--- src/rtl/program_loader.sv ---
// ---------------------------------------------------------------------------
// program_loader
//
// Boot-time program loader. A byte stream arrives over a valid/ready
// handshake and is unpacked into 32-bit big-endian words. The stream consists
// of a header word N (number of instruction words), N instruction words and a
// trailing checksum word. Each instruction word is written into instruction
// memory through a one-cycle write strobe. The checksum is the modulo-2^32
// sum of the instruction words only. On a checksum match the CPU is released
// (cpuRun). A bad header or a bad checksum latches loadErr instead. Both
// outcomes are terminal until reset.
//
// Parameters
//   MAX_WORDS  largest legal program length in words (legal N is 1..MAX_WORDS)
//   BASE_ADDR  byte address that receives the first instruction word
//
// Ports
//   clk        single clock, everything updates on its rising edge
//   reset      synchronous, active-high reset
//   byteIn     streamed program byte
//   byteValid  byteIn carries a valid byte
//   byteReady  loader can accept a byte this cycle
//   memWe      one-cycle write strobe to the instruction memory
//   memAddr    byte address of the word being written
//   memDIn     instruction word being written
//   cpuRun     1 releases the CPU, 0 holds it
//   loadErr    sticky load failure flag
//   wordCount  number of instruction words written so far
// ---------------------------------------------------------------------------
module program_loader #(
    parameter int unsigned MAX_WORDS = 1024,
    parameter logic [31:0] BASE_ADDR = 32'h0000_0000
) (
    input  logic        clk,
    input  logic        reset,
    input  logic [7:0]  byteIn,
    input  logic        byteValid,
    output logic        byteReady,
    output logic        memWe,
    output logic [31:0] memAddr,
    output logic [31:0] memDIn,
    output logic        cpuRun,
    output logic        loadErr,
    output logic [31:0] wordCount
);

    // Loader phases. WR is the single write cycle between data words. RUN and
    // ERR are the two terminal outcomes.
    typedef enum logic [2:0] {
        HDR,
        DATA,
        WR,
        CSUM,
        RUN,
        ERR
    } stateT;

    localparam logic [31:0] MAX_WORDS_VEC = 32'(MAX_WORDS);

    stateT       state;
    logic [1:0]  byteCount;
    logic [31:0] asmReg;
    logic [31:0] numWords;
    logic [31:0] checksumAcc;

    logic        handshake;
    logic        lastByte;
    logic [31:0] nextWord;
    logic [31:0] nextCount;
    logic [31:0] nextAddr;
    logic        headerBad;

    // A byte moves only when both sides agree. byteReady is a registered
    // state decode, so it is already low in WR/RUN/ERR. A handshake therefore
    // can only happen in HDR, DATA or CSUM.
    assign handshake = byteValid && byteReady;

    // The 4th byte of a word is the one that arrives while the counter sits
    // at 3.
    assign lastByte = (byteCount == 2'd3);

    // The word as it will look once the current byte is shifted in. Earlier
    // bytes move up, so the first byte received ends up in bits [31:24].
    assign nextWord = (asmReg << 8) | {24'd0, byteIn};

    // Word count and write address used by the WR cycle.
    assign nextCount = wordCount + 32'd1;
    assign nextAddr  = BASE_ADDR + (wordCount << 2);

    // A header of zero words, or more words than the memory region holds, is
    // rejected before anything is written.
    assign headerBad = (nextWord == 32'd0) || (nextWord > MAX_WORDS_VEC);

    // The whole loader is one registered FSM. Every output is a register that
    // is set on the same edge as the state change it belongs to. This keeps
    // byteReady, memWe, cpuRun and loadErr exactly aligned with the state
    // encoding and free of combinational glitches.
    //
    // Reset wins over a simultaneous handshake, so a byte presented during
    // reset is dropped and partial words are discarded. Memory contents
    // are not touched by reset.
    always_ff @(posedge clk) begin
        if (reset) begin
            state       <= HDR;
            byteCount   <= 2'd0;
            asmReg      <= 32'd0;
            numWords    <= 32'd0;
            checksumAcc <= 32'd0;
            wordCount   <= 32'd0;
            byteReady   <= 1'b1;
            memWe       <= 1'b0;
            memAddr     <= 32'd0;
            memDIn      <= 32'd0;
            cpuRun      <= 1'b0;
            loadErr     <= 1'b0;
        end else begin
            memWe <= 1'b0;

            // Byte assembly is common to all three receiving states. A stall
            // (byteValid low) simply leaves the counter and partial word alone.
            if (handshake) begin
                asmReg    <= nextWord;
                byteCount <= byteCount + 2'd1;
            end

            case (state)
                HDR: begin
                    if (handshake && lastByte) begin
                        if (headerBad) begin
                            state     <= ERR;
                            byteReady <= 1'b0;
                            loadErr   <= 1'b1;
                        end else begin
                            numWords <= nextWord;
                            state    <= DATA;
                        end
                    end
                end

                DATA: begin
                    // The write is launched on the same edge that completes
                    // the word. memWe is then high for exactly the WR cycle.
                    if (handshake && lastByte) begin
                        state     <= WR;
                        byteReady <= 1'b0;
                        memWe     <= 1'b1;
                        memDIn    <= nextWord;
                        memAddr   <= nextAddr;
                    end
                end

                WR: begin
                    // memDIn still holds the word just written. It feeds the
                    // checksum so that the header and checksum words never do.
                    wordCount   <= nextCount;
                    checksumAcc <= checksumAcc + memDIn;
                    byteReady   <= 1'b1;
                    if (nextCount == numWords) begin
                        state <= CSUM;
                    end else begin
                        state <= DATA;
                    end
                end

                CSUM: begin
                    if (handshake && lastByte) begin
                        byteReady <= 1'b0;
                        if (nextWord == checksumAcc) begin
                            state  <= RUN;
                            cpuRun <= 1'b1;
                        end else begin
                            state   <= ERR;
                            loadErr <= 1'b1;
                        end
                    end
                end

                RUN: begin
                    // Terminal: the CPU owns the machine until the next reset.
                    state     <= RUN;
                    byteReady <= 1'b0;
                    cpuRun    <= 1'b1;
                    loadErr   <= 1'b0;
                end

                ERR: begin
                    // Terminal: the CPU stays held until the next reset.
                    state     <= ERR;
                    byteReady <= 1'b0;
                    cpuRun    <= 1'b0;
                    loadErr   <= 1'b1;
                end

                default: begin
                    // Unreachable encodings fail safe and keep the CPU held.
                    state     <= ERR;
                    byteReady <= 1'b0;
                    cpuRun    <= 1'b0;
                    loadErr   <= 1'b1;
                end
            endcase
        end
    end

endmodule

--- config.mk ---
export PLATFORM = ihp-sg13g2
export DESIGN_NAME = program_loader
export DESIGN_NICKNAME = d
export VERILOG_FILES = /design/src/rtl/program_loader.sv
export SDC_FILE = /design/constraint.sdc
export NUM_CORES = 1
export LEC_CHECK = 0
export BUFFER_PORTS_ARGS = -buffer_cell sg13g2_buf_2
export CELL_PAD_IN_SITES_DETAIL_PLACEMENT = 0
export CELL_PAD_IN_SITES_GLOBAL_PLACEMENT = 1
export CORE_MARGIN = 25
export CORE_UTILIZATION = 43
export DETAILED_ROUTE_END_ITERATION = 8
export PLACE_DENSITY_LB_ADDON = 0.1
export SLEW_MARGIN = 20
export SYNTH_ARGS = -nofsm -noshare
export SYNTH_HDL_FRONTEND = slang
export SYNTH_SLANG_ARGS = --single-unit
--- constraint.sdc ---
create_clock -name clk -period 2.14 [get_ports clk]
set_input_delay 0.107 -clock clk [delete_from_list [all_inputs] [get_ports clk]]
set_output_delay 0.107 -clock clk [all_outputs]
set_load 0.01 [all_outputs]
--- ihp-sg13g2_excerpts/config.mk ---
# From ihp-sg13g2/config.mk (excerpt)
# A value set with ?= is a default, which the design's own settings replace.
export DONT_USE_CELLS += \
sg13g2_lgcp_1 \
sg13g2_sighold \
sg13g2_slgcp_1 \
sg13g2_dfrbp_2
export IO_PLACER_V ?= Metal2
export IO_PLACER_H ?= Metal3
export MIN_ROUTING_LAYER    ?= Metal2
export MAX_ROUTING_LAYER    ?= Metal5
--- ihp-sg13g2_excerpts/tech.lef ---
# From ihp-sg13g2/lef/sg13g2_tech.lef (excerpt)
LAYER Metal2
  TYPE ROUTING ;
  DIRECTION VERTICAL ;
  PITCH 0.48 ;
  WIDTH 0.20 ;
END Metal2
LAYER Metal3
  TYPE ROUTING ;
  DIRECTION HORIZONTAL ;
  PITCH 0.42 ;
  WIDTH 0.20 ;
END Metal3
LAYER Metal4
  TYPE ROUTING ;
  DIRECTION VERTICAL ;
  PITCH 0.48 ;
  WIDTH 0.20 ;
END Metal4
LAYER Metal5
  TYPE ROUTING ;
  DIRECTION HORIZONTAL ;
  PITCH 0.42 ;
  WIDTH 0.20 ;
END Metal5
# From ihp-sg13g2/lef/sg13g2_stdcell.lef (excerpt)
SITE CoreSite
  CLASS CORE ;
  SIZE 0.48 BY 3.78 ;
END CoreSite
--- ihp-sg13g2_excerpts/setRC.tcl ---
# From ihp-sg13g2/setRC.tcl (excerpt)
# kohm/um and pF/um, for estimates until the routed wires are extracted.
set_layer_rc -layer Metal2 -resistance 2.53519E-03 -capacitance 1.69121E-04
set_layer_rc -layer Metal3 -resistance 1.54329E-03 -capacitance 1.82832E-04
set_layer_rc -layer Metal4 -resistance 6.31424E-04 -capacitance 1.66454E-04
set_layer_rc -layer Metal5 -resistance 6.84051E-04 -capacitance 8.57431E-05
set_wire_rc -signal -resistance 2.07259E-03 -capacitance 1.73072E-04
set_wire_rc -clock -resistance 2.48603E-03 -capacitance 1.44812E-04
--- ihp-sg13g2_excerpts/cells.lib ---
/* Parts of the Liberty data used for synthesis and timing (excerpt, values as in the source).
   Cells: for some kinds of gate, the type with the most total area after synthesis (run 1). It also
   covers part of the worst setup path after layout (run 1). Some of that path's arcs have their
   delay table, in full. Other cells, attributes and tables are omitted. */
/* ihp-sg13g2/lib/sg13g2_stdcell_typ_1p20V_25C.lib */
library (sg13g2_stdcell_typ_1p20V_25C) {
  delay_model : table_lookup;
  capacitive_load_unit (1,pf);
  leakage_power_unit : "1pW";
  time_unit : "1ns";
  voltage_unit : "1V";
  input_threshold_pct_fall : 50;
  input_threshold_pct_rise : 50;
  nom_temperature : 25;
  nom_voltage : 1.2;
  output_threshold_pct_fall : 50;
  output_threshold_pct_rise : 50;
  slew_lower_threshold_pct_fall : 20;
  slew_lower_threshold_pct_rise : 20;
  slew_upper_threshold_pct_fall : 80;
  slew_upper_threshold_pct_rise : 80;
  operating_conditions (sg13g2_stdcell_typ_1p20V_25C) {
    process : 1;
    temperature : 25;
    voltage : 1.2;
  }
  lu_table_template (TIMING_DELAY_7x7ds1) {
    variable_1 : input_net_transition;
    variable_2 : total_output_net_capacitance;
  }
  cell (sg13g2_a21oi_1) {
    area : 9.072;
    cell_leakage_power : 114.477;
    pin (Y) {
      direction : "output";
      function : "!((A1*A2)+B1)";
    }
    pin (A1) {
      direction : "input";
      capacitance : 0.00301392;
      rise_capacitance : 0.00298592;
      fall_capacitance : 0.00304192;
    }
    pin (A2) {
      direction : "input";
      capacitance : 0.00304949;
      rise_capacitance : 0.00309582;
      fall_capacitance : 0.00300316;
    }
    pin (B1) {
      direction : "input";
      capacitance : 0.00287829;
      rise_capacitance : 0.0029488;
      fall_capacitance : 0.00280779;
    }
  }
  cell (sg13g2_dfrbpq_1) {
    area : 48.9888;
    cell_leakage_power : 510.516;
    pin (Q) {
      direction : "output";
      function : "IQ";
    }
    pin (CLK) {
      direction : "input";
      capacitance : 0.00276968;
      rise_capacitance : 0.00296935;
      fall_capacitance : 0.00253673;
    }
    pin (D) {
      direction : "input";
      capacitance : 0.00141962;
      rise_capacitance : 0.00140953;
      fall_capacitance : 0.00142972;
    }
    pin (RESET_B) {
      direction : "input";
      capacitance : 0.00508666;
      rise_capacitance : 0.00509659;
      fall_capacitance : 0.00507838;
    }
    ff (IQ,IQN) {
      clear : "RESET_B'";
      clocked_on : "CLK";
      next_state : "D";
    }
  }
  cell (sg13g2_nand2_1) {
    area : 7.2576;
    cell_leakage_power : 81.2456;
    pin (Y) {
      direction : "output";
      function : "!(A*B)";
      timing () {
        related_pin : "B";
        timing_sense : negative_unate;
        timing_type : combinational;
        cell_rise (TIMING_DELAY_7x7ds1) {
          index_1 ("0.0186, 0.0966, 0.174, 0.3294, 0.6408, 1.263, 2.5074");
          index_2 ("0.001, 0.0234, 0.039, 0.0648, 0.108, 0.18, 0.3");
          values ( \
            "0.0264791, 0.090237, 0.133536, 0.204924, 0.324401, 0.523744, 0.855106", \
            "0.0522366, 0.133473, 0.178013, 0.249646, 0.36911, 0.568743, 0.899858", \
            "0.0659379, 0.1681, 0.217453, 0.29175, 0.411651, 0.610547, 0.942475", \
            "0.0840519, 0.222351, 0.284003, 0.369849, 0.497313, 0.699015, 1.03054", \
            "0.106256, 0.301444, 0.384298, 0.495999, 0.649235, 0.869541, 1.20945", \
            "0.131124, 0.403961, 0.522651, 0.673976, 0.877915, 1.15026, 1.53505", \
            "0.154918, 0.530652, 0.699457, 0.919187, 1.20134, 1.57142, 2.06205" \
          );
        }
      }
    }
    pin (A) {
      direction : "input";
      capacitance : 0.00288593;
      rise_capacitance : 0.00292764;
      fall_capacitance : 0.00284422;
    }
    pin (B) {
      direction : "input";
      capacitance : 0.00297812;
      rise_capacitance : 0.00309603;
      fall_capacitance : 0.0028602;
    }
  }
  cell (sg13g2_o21ai_1) {
    area : 9.072;
    pin (Y) {
      direction : "output";
      function : "!((A1+A2)*B1)";
      timing () {
        related_pin : "A1";
        timing_sense : negative_unate;
        timing_type : combinational;
        cell_rise (TIMING_DELAY_7x7ds1) {
          index_1 ("0.0186, 0.0966, 0.174, 0.3294, 0.6408, 1.263, 2.5074");
          index_2 ("0.001, 0.0234, 0.039, 0.0648, 0.108, 0.18, 0.3");
          values ( \
            "0.0668415, 0.223627, 0.330984, 0.508018, 0.804765, 1.29807, 2.12143", \
            "0.0953483, 0.256032, 0.363672, 0.540956, 0.837477, 1.33134, 2.15476", \
            "0.113884, 0.283765, 0.391799, 0.569293, 0.86581, 1.36012, 2.18272", \
            "0.14018, 0.334521, 0.447091, 0.626565, 0.923634, 1.41808, 2.24234", \
            "0.177062, 0.419033, 0.545726, 0.737104, 1.04045, 1.5361, 2.35958", \
            "0.230108, 0.545586, 0.69841, 0.92049, 1.25197, 1.76604, 2.59242", \
            "0.311662, 0.729801, 0.929623, 1.20332, 1.59581, 2.17108, 3.04503" \
          );
        }
      }
    }
    pin (A1) {
      direction : "input";
      capacitance : 0.00337155;
      rise_capacitance : 0.00346418;
      fall_capacitance : 0.00327892;
    }
    pin (A2) {
      direction : "input";
      capacitance : 0.0033406;
      rise_capacitance : 0.00352754;
      fall_capacitance : 0.00315366;
    }
    pin (B1) {
      direction : "input";
      capacitance : 0.00320963;
      rise_capacitance : 0.00329962;
      fall_capacitance : 0.00311964;
    }
  }
  cell (sg13g2_xnor2_1) {
    area : 14.5152;
    cell_leakage_power : 194.767;
    pin (Y) {
      direction : "output";
      function : "!(A^B)";
    }
    pin (A) {
      direction : "input";
      capacitance : 0.00562179;
      rise_capacitance : 0.00565498;
      fall_capacitance : 0.0055886;
    }
    pin (B) {
      direction : "input";
      capacitance : 0.00508831;
      rise_capacitance : 0.00510961;
      fall_capacitance : 0.00506701;
    }
  }
}
# == Cells and area after synthesis (run 1), for the excerpt's cell types ==
# synth_cells_by_type
lib_cell,n,area_um2
dfrbpq_1,191,9356.9
nand2_1,238,1727.3
xnor2_1,84,1219.3
a21oi_1,125,1134.0
o21ai_1,61,553.4
other types (34),682,6832.4
total,1381,20823.3

# == Worst setup path after layout (run 1), arc by arc ==
# Loads are pin plus wire capacitance. Wire resistance can move a delay away from a plain table lookup.
# layout_launch
kind,register to register
launch_clk_at_ns,0.3691
# layout_arcs
lib_cell,arc,edges,input_wire_delay_ns,in_slew_ns,output_load_pF,cell_delay_ns
dfrbpq_1,CLK -> Q,rise -> fall,0.0000,0.0282,0.0174,0.1990
buf_2,A -> X,fall -> fall,0.0001,0.0614,0.0333,0.1243
a22oi_1,B2 -> Y,fall -> rise,0.0007,0.0636,0.0092,0.1146
o21ai_1,B1 -> Y,rise -> fall,0.0001,0.1164,0.0094,0.0989
a221oi_1,B1 -> Y,fall -> rise,0.0001,0.0789,0.0046,0.1491
a22oi_1,B2 -> Y,rise -> fall,0.0000,0.1270,0.0041,0.0820
nand2_1,B -> Y,fall -> rise,0.0000,0.0697,0.0050,0.0568
and4_2,D -> X,rise -> rise,0.0000,0.0424,0.0218,0.2213
a221oi_1,A1 -> Y,rise -> fall,0.0007,0.0770,0.0036,0.0905
buf_2,A -> X,fall -> fall,0.0000,0.0767,0.0141,0.1059
nor3_1,B -> Y,fall -> rise,0.0002,0.0352,0.0040,0.1036
o21ai_1,A1 -> Y,rise -> fall,0.0000,0.0970,0.0054,0.0937
buf_2,A -> X,fall -> fall,0.0001,0.0571,0.0208,0.1057
o21ai_1,A1 -> Y,fall -> rise,0.0004,0.0444,0.0121,0.1543
or3_1,C -> X,rise -> rise,0.0002,0.1502,0.0036,0.1162
nand4_1,C -> Y,rise -> fall,0.0000,0.0299,0.0042,0.1081
# layout_path_end
t_arrival_ns,2.2961
required_time_ns,2.3793
path_slack_ns,0.0832

==> results.json, run 1 <==
{
  "achievable-frequency_ghz": 0.4862,
  "detail_route.vias_per_cell": 5.481,
  "finalSetupViolations": 0,
  "fin_skew_ps": 14.94,
  "tritoncts": "built",
  "die-height_um": 270.1,
  "via_count_of_the_first_global_routing_pass": 10009,
  "drt_drc_violations_left": 0,
  "initial_utilization": 0.4406,
  "clk-insertion-delay-late_ps": 380,
  "firstDrtPassIters": 5,
  "timing.max_cap.violations": 0,
  "clock_sinks": 191,
  "vias": 9756,
  "final_cell_count_no_fill": 1780,
  "antenna_cells_inserted": 0,
  "synth_seq_cells": 191,
  "power-per-cell-area_mw_per_mm2": 339.2,
  "max_slew_margin": 0.8629,
  "data_required_critical_path_ps": 2380,
  "hold_path_class": "input port to register",
  "finalNetCount": 1792,
  "cts_root_buffer": "sg13g2_buf_8",
  "routedWlPerCell_um": 25.00,
  "drtIter0Drc": 507,
  "final.min_clock_period_ps": 2057,
  "syn-cell-area_mm2": 0.02082,
  "syn_to_final_growth_pct": 19.82,
  "number_of_tap_instances": 0,
  "place.gp.congestion": 0.4942,
  "max-clock-path-buffers": 3,
  "detail-route-antenna-nets": 0,
  "placed_wire_length_estimate_um": 35010,
  "ctsHtreeMaxLevel": 5,
  "port_buffers": 108,
  "grt_usage": 0.08002,
  "unrepaired_setup_endpoints_after_global_routing": "true",
  "fin_tns_setup_ps": 0,
  "synthesis.yosys.warnings": 1,
  "critical_path_arrival_ps": 2300,
  "transition_time_at_the_pin_with_the_least_slew_margin_ps": 343.7,
  "worst_setup_path_end_kind": "register",
  "most_frequent_cells_in_the_layout": "sg13g2_nand2_1 (237), sg13g2_tiehi (191), sg13g2_dfrbpq_1 (189), sg13g2_buf_1 (165), sg13g2_nor2_1 (134)",
  "dp_cells": 1694,
  "fanout_violations": 1,
  "routed_wirelength_um": 44490,
  "drive_gt1_frac": 0.1107,
  "mostFrequentLayoutCell": "sg13g2_nand2_1",
  "floorplan.die_area_mm2": 0.07293,
  "critPathKind": "register to register",
  "floorplan.die.width_um": 270.1,
  "yosysUniqueCellTypes": 39,
  "number_of_placement_rows": 57,
  "synth_area_per_cell_um2": 15.08,
  "timing.critical_path.from_type": "register",
  "ioPinCount": 111,
  "cts_made_buffers": 49,
  "worst-path-max-fanout": 4,
  "max-vdd-ir-drop_mv": 5.985,
  "fillerInstances": 2796,
  "globalRoute.totalOverflow": 0,
  "fin_hold_ws_ps": 120.3,
  "core-area_mm2": 0.04726,
  "number_of_antenna_violations_at_the_first_check_in_global_routing": 0,
  "timing_max_transition_violations_final": 0,
  "violations": "fanout limit",
  "pin_count_of_the_biggest_net_entering_global_routing": 17,
  "grt_pass1_wl_um": 68310,
  "final_hold_viol_count": 0,
  "power.leakage_nw": 1493,
  "finalPower_mw": 8.465,
  "outcome": "complete, but fails checks",
  "synth.yosys.seq_area_share": 0.4493,
  "final.period_utilization": 0.9611,
  "cts.reportedPaths.clkPinSlew_ps": 30,
  "yosys_most_used_dff": "sg13g2_dfrbpq_1",
  "number_of_cells_produced_by_synthesis": 1381
}
sequential cells by signal (all words and copies together) (netlist names):
register / flops
memAddr: 30
state: 3
memWe: 1
memDIn: 32
loadErr: 1
byteReady: 1
cpuRun: 1
byteCount: 2
checksumAcc: 32
wordCount: 32
asmReg: 24
numWords: 32
synth_stat cells, types with 8 or more instances:
cell type          n  area [um2]
sg13g2_a221oi_1   12       174.2
sg13g2_a22oi_1    16       173.6
sg13g2_and3_1      8       101.6
sg13g2_dfrbpq_1  191        9357
sg13g2_inv_1      44       239.5
sg13g2_nor2b_1    11       99.79
sg13g2_a21oi_1   125        1134
sg13g2_nor2_1    135       979.8
sg13g2_nand2_1   238        1727
sg13g2_nand4_1    24       261.3
sg13g2_nor3_1     28       254.0
sg13g2_and2_1     52       471.7
sg13g2_or2_1       8       72.58
sg13g2_nor4_1     31       337.5
sg13g2_nand2b_1    8       72.58
sg13g2_a21o_1     14       177.8
sg13g2_buf_8      12       283.0
sg13g2_buf_1     108       783.8
sg13g2_nand3_1    28       254.0
sg13g2_o21ai_1    61       553.4
sg13g2_xor2_1     78        1132
sg13g2_xnor2_1    84        1219
sg13g2_mux2_1     15       272.2
sg13g2_buf_4      15       217.7
layer usage:
layer	vias to the layer above	global-route usage	routed length [um]
Metal1	5315	-	-
Metal2	4324	0.1991	24560
Metal3	117	0.1279	19150
Metal4	0	0.0002360	781
Metal5	-	0	0
what timing repair did:
| action | 4_1_cts | 5_1_grt |
|---|---|---|
| hold endpoints to repair | 21 | 0 |
| hold buffers | 9 | 0 |
| setup buffers | 0 | 28 |
| endpoints found under the setup margin | 0 | 12 |
| gates resized for setup | 0 | 20 |
cells by family (layout without fill, tap and decap cells):
| family | Yosys count | count (layout) | share of synthesized area |
|---|---|---|---|
| AOI/OAI and AO/OA | 228 | 228 | 0.1063 |
| muxes | 15 | 15 | 0.01307 |
| xor gates and xnor gates | 162 | 162 | 0.1129 |
| DFF | 191 | 191 | 0.4493 |
| other | 2 | 193 | 0.0006971 |
| buffers and inverters | 182 | 390 | 0.07459 |
| and+or+nand+nor | 601 | 601 | 0.2431 |
path summary, 6_finish.rpt:
path / from / cells past startpoint / endpoint / slack [ps]
min: byteValid / 4 / asmReg[1] / 120
min reg2reg: numWords[20] / 1 / numWords[20] / 280
max: checksumAcc[14] / 15 / checksumAcc[31] / 80
max reg2reg: checksumAcc[14] / 15 / checksumAcc[31] / 80
final cells by class:
cell class,count,area (um2),share of cell area
inverters,45,250.4,0.01003
repair buffers,295,2453,0.09831
tie cells,193,1401,0.05614
clock inverters,1,5.443,0.0002182
flip-flops and latches,191,9360,0.3751
multi-input cells,1006,9977,0.3999
clock buffers,49,1504,0.06028
power breakdown:
part           switching [mW]  total [mW]  internal (mW)
Combinational           0.153       0.220         0.0662
Clock                    1.13        3.36           2.22
Sequential             0.0233        4.89           4.87
Total                    1.31        8.46           7.15
metrics by stage:
stage | cell area (um2) | util | setup slack, ps
6_report | 24950 | 0.5279 | 83.17
5_1_grt | 24950 | 0.5279 | -64.05
4_1_cts | 24650 | 0.5215 | 10.35
3_5_place_dp | 22990 | 0.4865 | 17.98
3_3_place_gp | 22990 | 0.4865 | 67.24
2_1_floorplan | 22210 | - | 2.671
critical path: stages (launching register included):
cell and delay (ps):
sg13g2_dfrbpq_1 200, sg13g2_buf_2 120, sg13g2_a22oi_1 110, sg13g2_o21ai_1 100
sg13g2_a221oi_1 150, sg13g2_a22oi_1 80, sg13g2_nand2_1 60, sg13g2_and4_2 220
sg13g2_a221oi_1 90, sg13g2_buf_2 110, sg13g2_nor3_1 100, sg13g2_o21ai_1 90
sg13g2_buf_2 110, sg13g2_o21ai_1 150, sg13g2_or3_1 120, sg13g2_nand4_1 110
Power figures use the tool's default switching activity.
==> inputs of run 2 (changes only) <==
CORE_ASPECT_RATIO = 1.25   (was not set)
==> run 2 against run 1 <==
The flow still finishes with violations (fanout limit); clock power about the same; combinational power about the same; final cell count increased by 0.56%; global-route usage increased by 0.082 points; sequential power about the same; non-clock buffer count increased by 10.
==> results.json, run 2 (synthesized netlist as in run 1, its figures left out) <==
{
  "clkPwrFrac": 0.396,
  "vias": 9894,
  "pin_count_of_the_biggest_net_entering_global_routing": 17,
  "transition_time_at_the_pin_with_the_least_slew_margin_ps": 336.8,
  "initial_utilization": 0.4385,
  "fillerInstances": 2782,
  "max-vdd-ir-drop_mv": 6.890,
  "clk-insertion-delay-late_ps": 390,
  "cts_root_buffer": "sg13g2_buf_8",
  "number_of_tap_instances": 0,
  "dp_cells": 1720,
  "tritoncts": "built",
  "worst_setup_path_end_kind": "register",
  "worst-path-max-fanout": 5,
  "ioPinCount": 111,
  "detail-route-antenna-nets": 0,
  "core-area_mm2": 0.04749,
  "floorplan.die_area_mm2": 0.07307,
  "fin_hold_ws_ps": 135.1,
  "timing.critical_path.from_type": "register",
  "routedWlPerCell_um": 25.14,
  "ctsHtreeMaxLevel": 5,
  "max-clock-path-buffers": 3,
  "internal_power_mw": 7.154,
  "fanout_violations": 1,
  "unrepaired_setup_endpoints_after_global_routing": "true",
  "final.period_utilization": 0.9422,
  "p_switching_mw": 1.300,
  "mostFrequentLayoutCell": "sg13g2_nand2_1",
  "cts_made_buffers": 49,
  "drt_drc_violations_left": 0,
  "hold_path_class": "input port to register",
  "antenna_cells_inserted": 0,
  "most_frequent_cells_in_the_layout": "sg13g2_nand2_1 (238), sg13g2_tiehi (191), sg13g2_dfrbpq_1 (186), sg13g2_buf_1 (177), sg13g2_nor2_1 (134)",
  "syn_to_final_growth_pct": 19.99,
  "drive_gt1_frac": 0.1073,
  "final_hold_viol_count": 0,
  "number_of_antenna_violations_at_the_first_check_in_global_routing": 0,
  "power.share.combinational": 0.026,
  "violations": "fanout limit",
  "power.leakage_nw": 1508,
  "finalNetCount": 1802,
  "achievable-frequency_ghz": 0.4960,
  "sequential_cell_area_mm2": 0.009366,
  "area_of_the_multi_input_gates_mm2": 0.009932,
  "critPathKind": "register to register",
  "power-per-cell-area_mw_per_mm2": 338.4,
  "port_buffers": 108,
  "drtIter0Drc": 598,
  "seq_power_share": 0.578,
  "timing.max_cap.violations": 0,
  "number_of_placement_rows": 64,
  "die-height_um": 296.0,
  "timing_max_transition_violations_final": 0,
  "place.gp.congestion": 0.4935,
  "cts.reportedPaths.clkPinSlew_ps": 30,
  "placed_wire_length_estimate_um": 35920,
  "final_cell_count_no_fill": 1790,
  "power.share.switching": 0.1537,
  "via_count_of_the_first_global_routing_pass": 10119,
  "max_slew_margin": 0.8657,
  "critical_path_arrival_ps": 2280,
  "finalSetupViolations": 0,
  "grt_usage": 0.08084,
  "detail_route.vias_per_cell": 5.527,
  "data_required_critical_path_ps": 2410,
  "globalRoute.totalOverflow": 0,
  "floorplan.die.width_um": 246.8,
  "outcome": "complete, but fails checks",
  "routed_wirelength_um": 44990,
  "fin_skew_ps": 23.36,
  "clock_sinks": 191,
  "final.min_clock_period_ps": 2016,
  "grt_pass1_wl_um": 69360,
  "firstDrtPassIters": 5
}
run 2: changes by cell type in the layout (fill, tap and decap cells not counted), sizes merged:
cell  before  now
buf      335  345
run 2: final timing paths:
kind	start	to	slack [ps]	cells past startpoint
setup reg to reg	checksumAcc[4]	checksumAcc[31]	120	14
hold / removal	byteValid	asmReg[23]	140	4
hold reg to reg	numWords[15]	numWords[15]	280	1
setup / recovery	checksumAcc[4]	checksumAcc[31]	120	14
run 2: stage by stage:
step / instance area (um2) / setup slack (ps) / power (mW) / utilization / TNS [ps]
2_1_floorplan: 22210 / 2.671 / 5.062 / - / 0
3_3_place_gp: 23200 / 69.88 / 5.138 / 0.4884 / 0
3_5_place_dp: 23200 / -8.645 / 5.139 / 0.4884 / -8.645
4_1_cts: 24840 / 5.860 / 8.502 / 0.5230 / 0
5_1_grt: 24990 / -13.50 / 8.704 / 0.5261 / -13.93
6_report: 24990 / 123.7 / 8.456 / 0.5261 / 0
run 2: cell type report:
type	count	share of cell area
clock buffer	49	0.06020
timing repair buffer	305	0.1012
clock inverter	1	0.0002178
inverter	45	0.01002
tie	193	0.05606
multi-input combinational	1006	0.3975
sequential	191	0.3748
run 2: metal layers:
| metal | track usage | routed length, um | vias up |
|---|---|---|---|
| Metal5 | 0 | 15 | - |
| Metal4 | 0.002915 | 1562 | 2 |
| Metal3 | 0.1185 | 18140 | 199 |
| Metal2 | 0.2117 | 25280 | 4371 |
| Metal1 | - | - | 5322 |
run 2: power by group through the flow:
stage,clock network (mW),registers (mW),logic [mW]
floorplan,0,4.92,0.139
global route,3.57,4.89,0.252
finish,3.35,4.89,0.221
global placement,0,4.93,0.207
detailed placement,0,4.93,0.208
CTS,3.40,4.89,0.218
run 2: repair_timing:
action / 4_1_cts / 5_1_grt
setup endpoints to repair: 1 / 8
resized for setup: 2 / 13
setup buffers: 0 / 11
hold endpoints to repair: 15 / 1
hold buffers: 8 / 1
pin swaps: 0 / 13
run 2: worst max-delay path, cell delays in order, from the launching register on:
cell,delay [ps]
sg13g2_dfrbpq_1,250
sg13g2_a22oi_1,100
sg13g2_a21o_1,140
sg13g2_and2_1,90
sg13g2_o21ai_1,140
sg13g2_buf_2,140
sg13g2_nand3_1,90
sg13g2_and4_2,140
sg13g2_a221oi_1,230
sg13g2_nor3_1,90
sg13g2_o21ai_1,100
sg13g2_buf_2,120
sg13g2_o21ai_1,90
sg13g2_or3_1,160
sg13g2_nand4_1,40
==> inputs of run 3 (changes only) <==
REMOVE_ABC_BUFFERS = 1   (was not set)
==> run 3 against run 2 <==
The run still ends with fanout limit unresolved; worst hold slack got worse by 110 ps; flip-flop and latch count unchanged; die area stayed put; sequential share of layout area up 0.23 points; clock-buffer cell count unchanged; register-to-register slack worse by 40 ps; setup slack got worse by 36 ps; sequential power barely moved; total power down 0.18%; clock power hardly changed; routed wire length is 2.1% lower; highest routed layer unchanged.
==> results.json, run 3 (synthesized netlist as in run 1, its figures left out) <==
{
  "outcome": "complete, but fails checks",
  "violations": "fanout limit",
  "fanout_violations": 1,
  "rr_startpoint": "checksumAcc[14]",
  "fillerInstances": 2880,
  "placed_wire_length_estimate_um": 34760,
  "worst_setup_path_end_kind": "register",
  "cts_made_buffers": 49,
  "floorplan.die_area_mm2": 0.07307,
  "final_hold_viol_count": 0,
  "final_cell_count_no_fill": 1769,
  "timing.critical_path.from_type": "register",
  "design_area_mm2": 0.02481,
  "antenna_cells_inserted": 0,
  "rr_endpoint": "checksumAcc[31]",
  "pin_count_of_the_biggest_net_entering_global_routing": 17,
  "number_of_tap_instances": 0,
  "cts_root_buffer": "sg13g2_buf_8",
  "dp_cells": 1701,
  "drt_drc_violations_left": 0,
  "grt_usage": 0.07931,
  "finalWorstSetupSlack_ps": 87.31,
  "achievable-frequency_ghz": 0.4872,
  "tritoncts": "built",
  "mostFrequentLayoutCell": "sg13g2_nand2_1",
  "finalSetupViolations": 0,
  "transition_time_at_the_pin_with_the_least_slew_margin_ps": 340.6,
  "port_buffers": 108,
  "hold_path_class": "input port to register",
  "fin_hold_ws_ps": 25.41,
  "final.min_clock_period_ps": 2053,
  "max_slew_margin": 0.8642,
  "most_frequent_cells_in_the_layout": "sg13g2_nand2_1 (237), sg13g2_dfrbpq_1 (191), sg13g2_tiehi (191), sg13g2_buf_1 (153), sg13g2_nor2_1 (135)",
  "fin_tns_setup_ps": 0,
  "data_required_critical_path_ps": 2380,
  "fin_skew_ps": 7.625,
  "number_of_placement_rows": 64,
  "r2r_setup_slack_ps": 90,
  "place.gp.congestion": 0.4984,
  "cp-startpoint": "checksumAcc[14]",
  "finalNetCount": 1781,
  "timing_max_transition_violations_final": 0,
  "worstSetupEndpoint": "checksumAcc[31]",
  "number_of_antenna_violations_at_the_first_check_in_global_routing": 0,
  "power.leakage_nw": 1499,
  "drive_gt1_frac": 0.1080,
  "via_count_of_the_first_global_routing_pass": 9938,
  "core-area_mm2": 0.04749,
  "routed_wirelength_um": 44040,
  "power-per-cell-area_mw_per_mm2": 340.2,
  "detail_route.vias_per_cell": 5.577,
  "worst_r2r_path_depth": 14,
  "max-clock-path-buffers": 3,
  "grt_pass1_wl_um": 68360,
  "clk-insertion-delay-late_ps": 380,
  "max-vdd-ir-drop_mv": 3.805,
  "critical_path_arrival_ps": 2290,
  "cts.reportedPaths.clkPinSlew_ps": 30,
  "detail-route-antenna-nets": 0,
  "initial_utilization": 0.4385,
  "routedWlPerCell_um": 24.90,
  "worst-path-max-fanout": 5,
  "placed_area_mm2": 0.02305,
  "floorplan.die.width_um": 246.8,
  "final.period_utilization": 0.9592,
  "timing.max_cap.violations": 0,
  "syn_to_final_growth_pct": 19.15,
  "ctsHtreeMaxLevel": 5,
  "critPathKind": "register to register",
  "drtIter0Drc": 487,
  "firstDrtPassIters": 5,
  "die-height_um": 296.0,
  "dpl_worst_slack_ps": 34.08,
  "globalRoute.totalOverflow": 0,
  "clock_sinks": 191,
  "vias": 9865,
  "ioPinCount": 111
}
[run 3: cell count changes in the layout (fill, tap and decap cells not counted), moves of 2 or more]
cell | before | now
sg13g2_buf_2 | 116 | 122
sg13g2_buf_1 | 177 | 153
sg13g2_dfrbpq_2 | 5 | 0
sg13g2_dfrbpq_1 | 186 | 191
sg13g2_buf_4 | 3 | 1
[run 3: cell type report]
class | instances | area, um2 | share of cell area
clock buffers | 49 | 1504 | 0.06062
tie cells | 193 | 1401 | 0.05645
repair buffers | 284 | 2362 | 0.09521
inverters | 45 | 250.4 | 0.01009
flip-flops and latches | 191 | 9357 | 0.3771
clock inverters | 1 | 5.443 | 0.0002194
multi-input cells | 1006 | 9932 | 0.4003
[run 3: worst min-delay path by stage]
stage / cells past startpoint / slack, ps / from / endpoint
CTS: 3 / 20 / reset / numWords[9]
global route: 3 / 20 / reset / numWords[9]
finish: 3 / 30 / reset / byteReady
detailed placement: 1 / 280 / numWords[29] / numWords[29]
global placement: 1 / 270 / numWords[31] / numWords[31]
floorplan: 1 / 160 / reset / asmReg[0]
[run 3: metrics by stage]
stage | util | total power [mW]
2_1_floorplan | - | 5.029
3_3_place_gp | 0.4853 | 5.133
3_5_place_dp | 0.4853 | 5.134
4_1_cts | 0.5199 | 8.491
5_1_grt | 0.5224 | 8.668
6_report | 0.5224 | 8.441
[run 3: per-layer routing]
layer	routed length, um	track usage	vias to the layer above
Metal5	1	0	-
Metal1	-	-	5284
Metal2	24920	0.2094	4425
Metal4	1114	0.001341	2
Metal3	18010	0.1161	154
[run 3: power breakdown]
part           internal (mW)  switching (mW)
clock                   2.22            1.12
combinational         0.0640           0.148
sequential              4.87          0.0232
total                   7.15            1.29
[run 3: what timing repair did]
action / 4_1_cts / 5_1_grt
setup endpoints to repair: 0 / 10
endpoints found under the hold margin: 16 / 0
hold buffers: 8 / 0
resized for setup: 0 / 12
setup buffers: 0 / 10
[run 3: worst max-delay path, stage by stage (launching register included)]
cell             delay (ps)
sg13g2_dfrbpq_1         220
sg13g2_nor2_2            90
sg13g2_buf_2            110
sg13g2_nor2b_1           40
sg13g2_a221oi_1         170
sg13g2_a21oi_1          110
sg13g2_a22oi_1          100
sg13g2_and4_2           230
sg13g2_a221oi_1         130
sg13g2_nor3_1           170
sg13g2_o21ai_1          110
sg13g2_buf_2            110
sg13g2_o21ai_1          140
sg13g2_or3_1            110
sg13g2_nand4_1           90
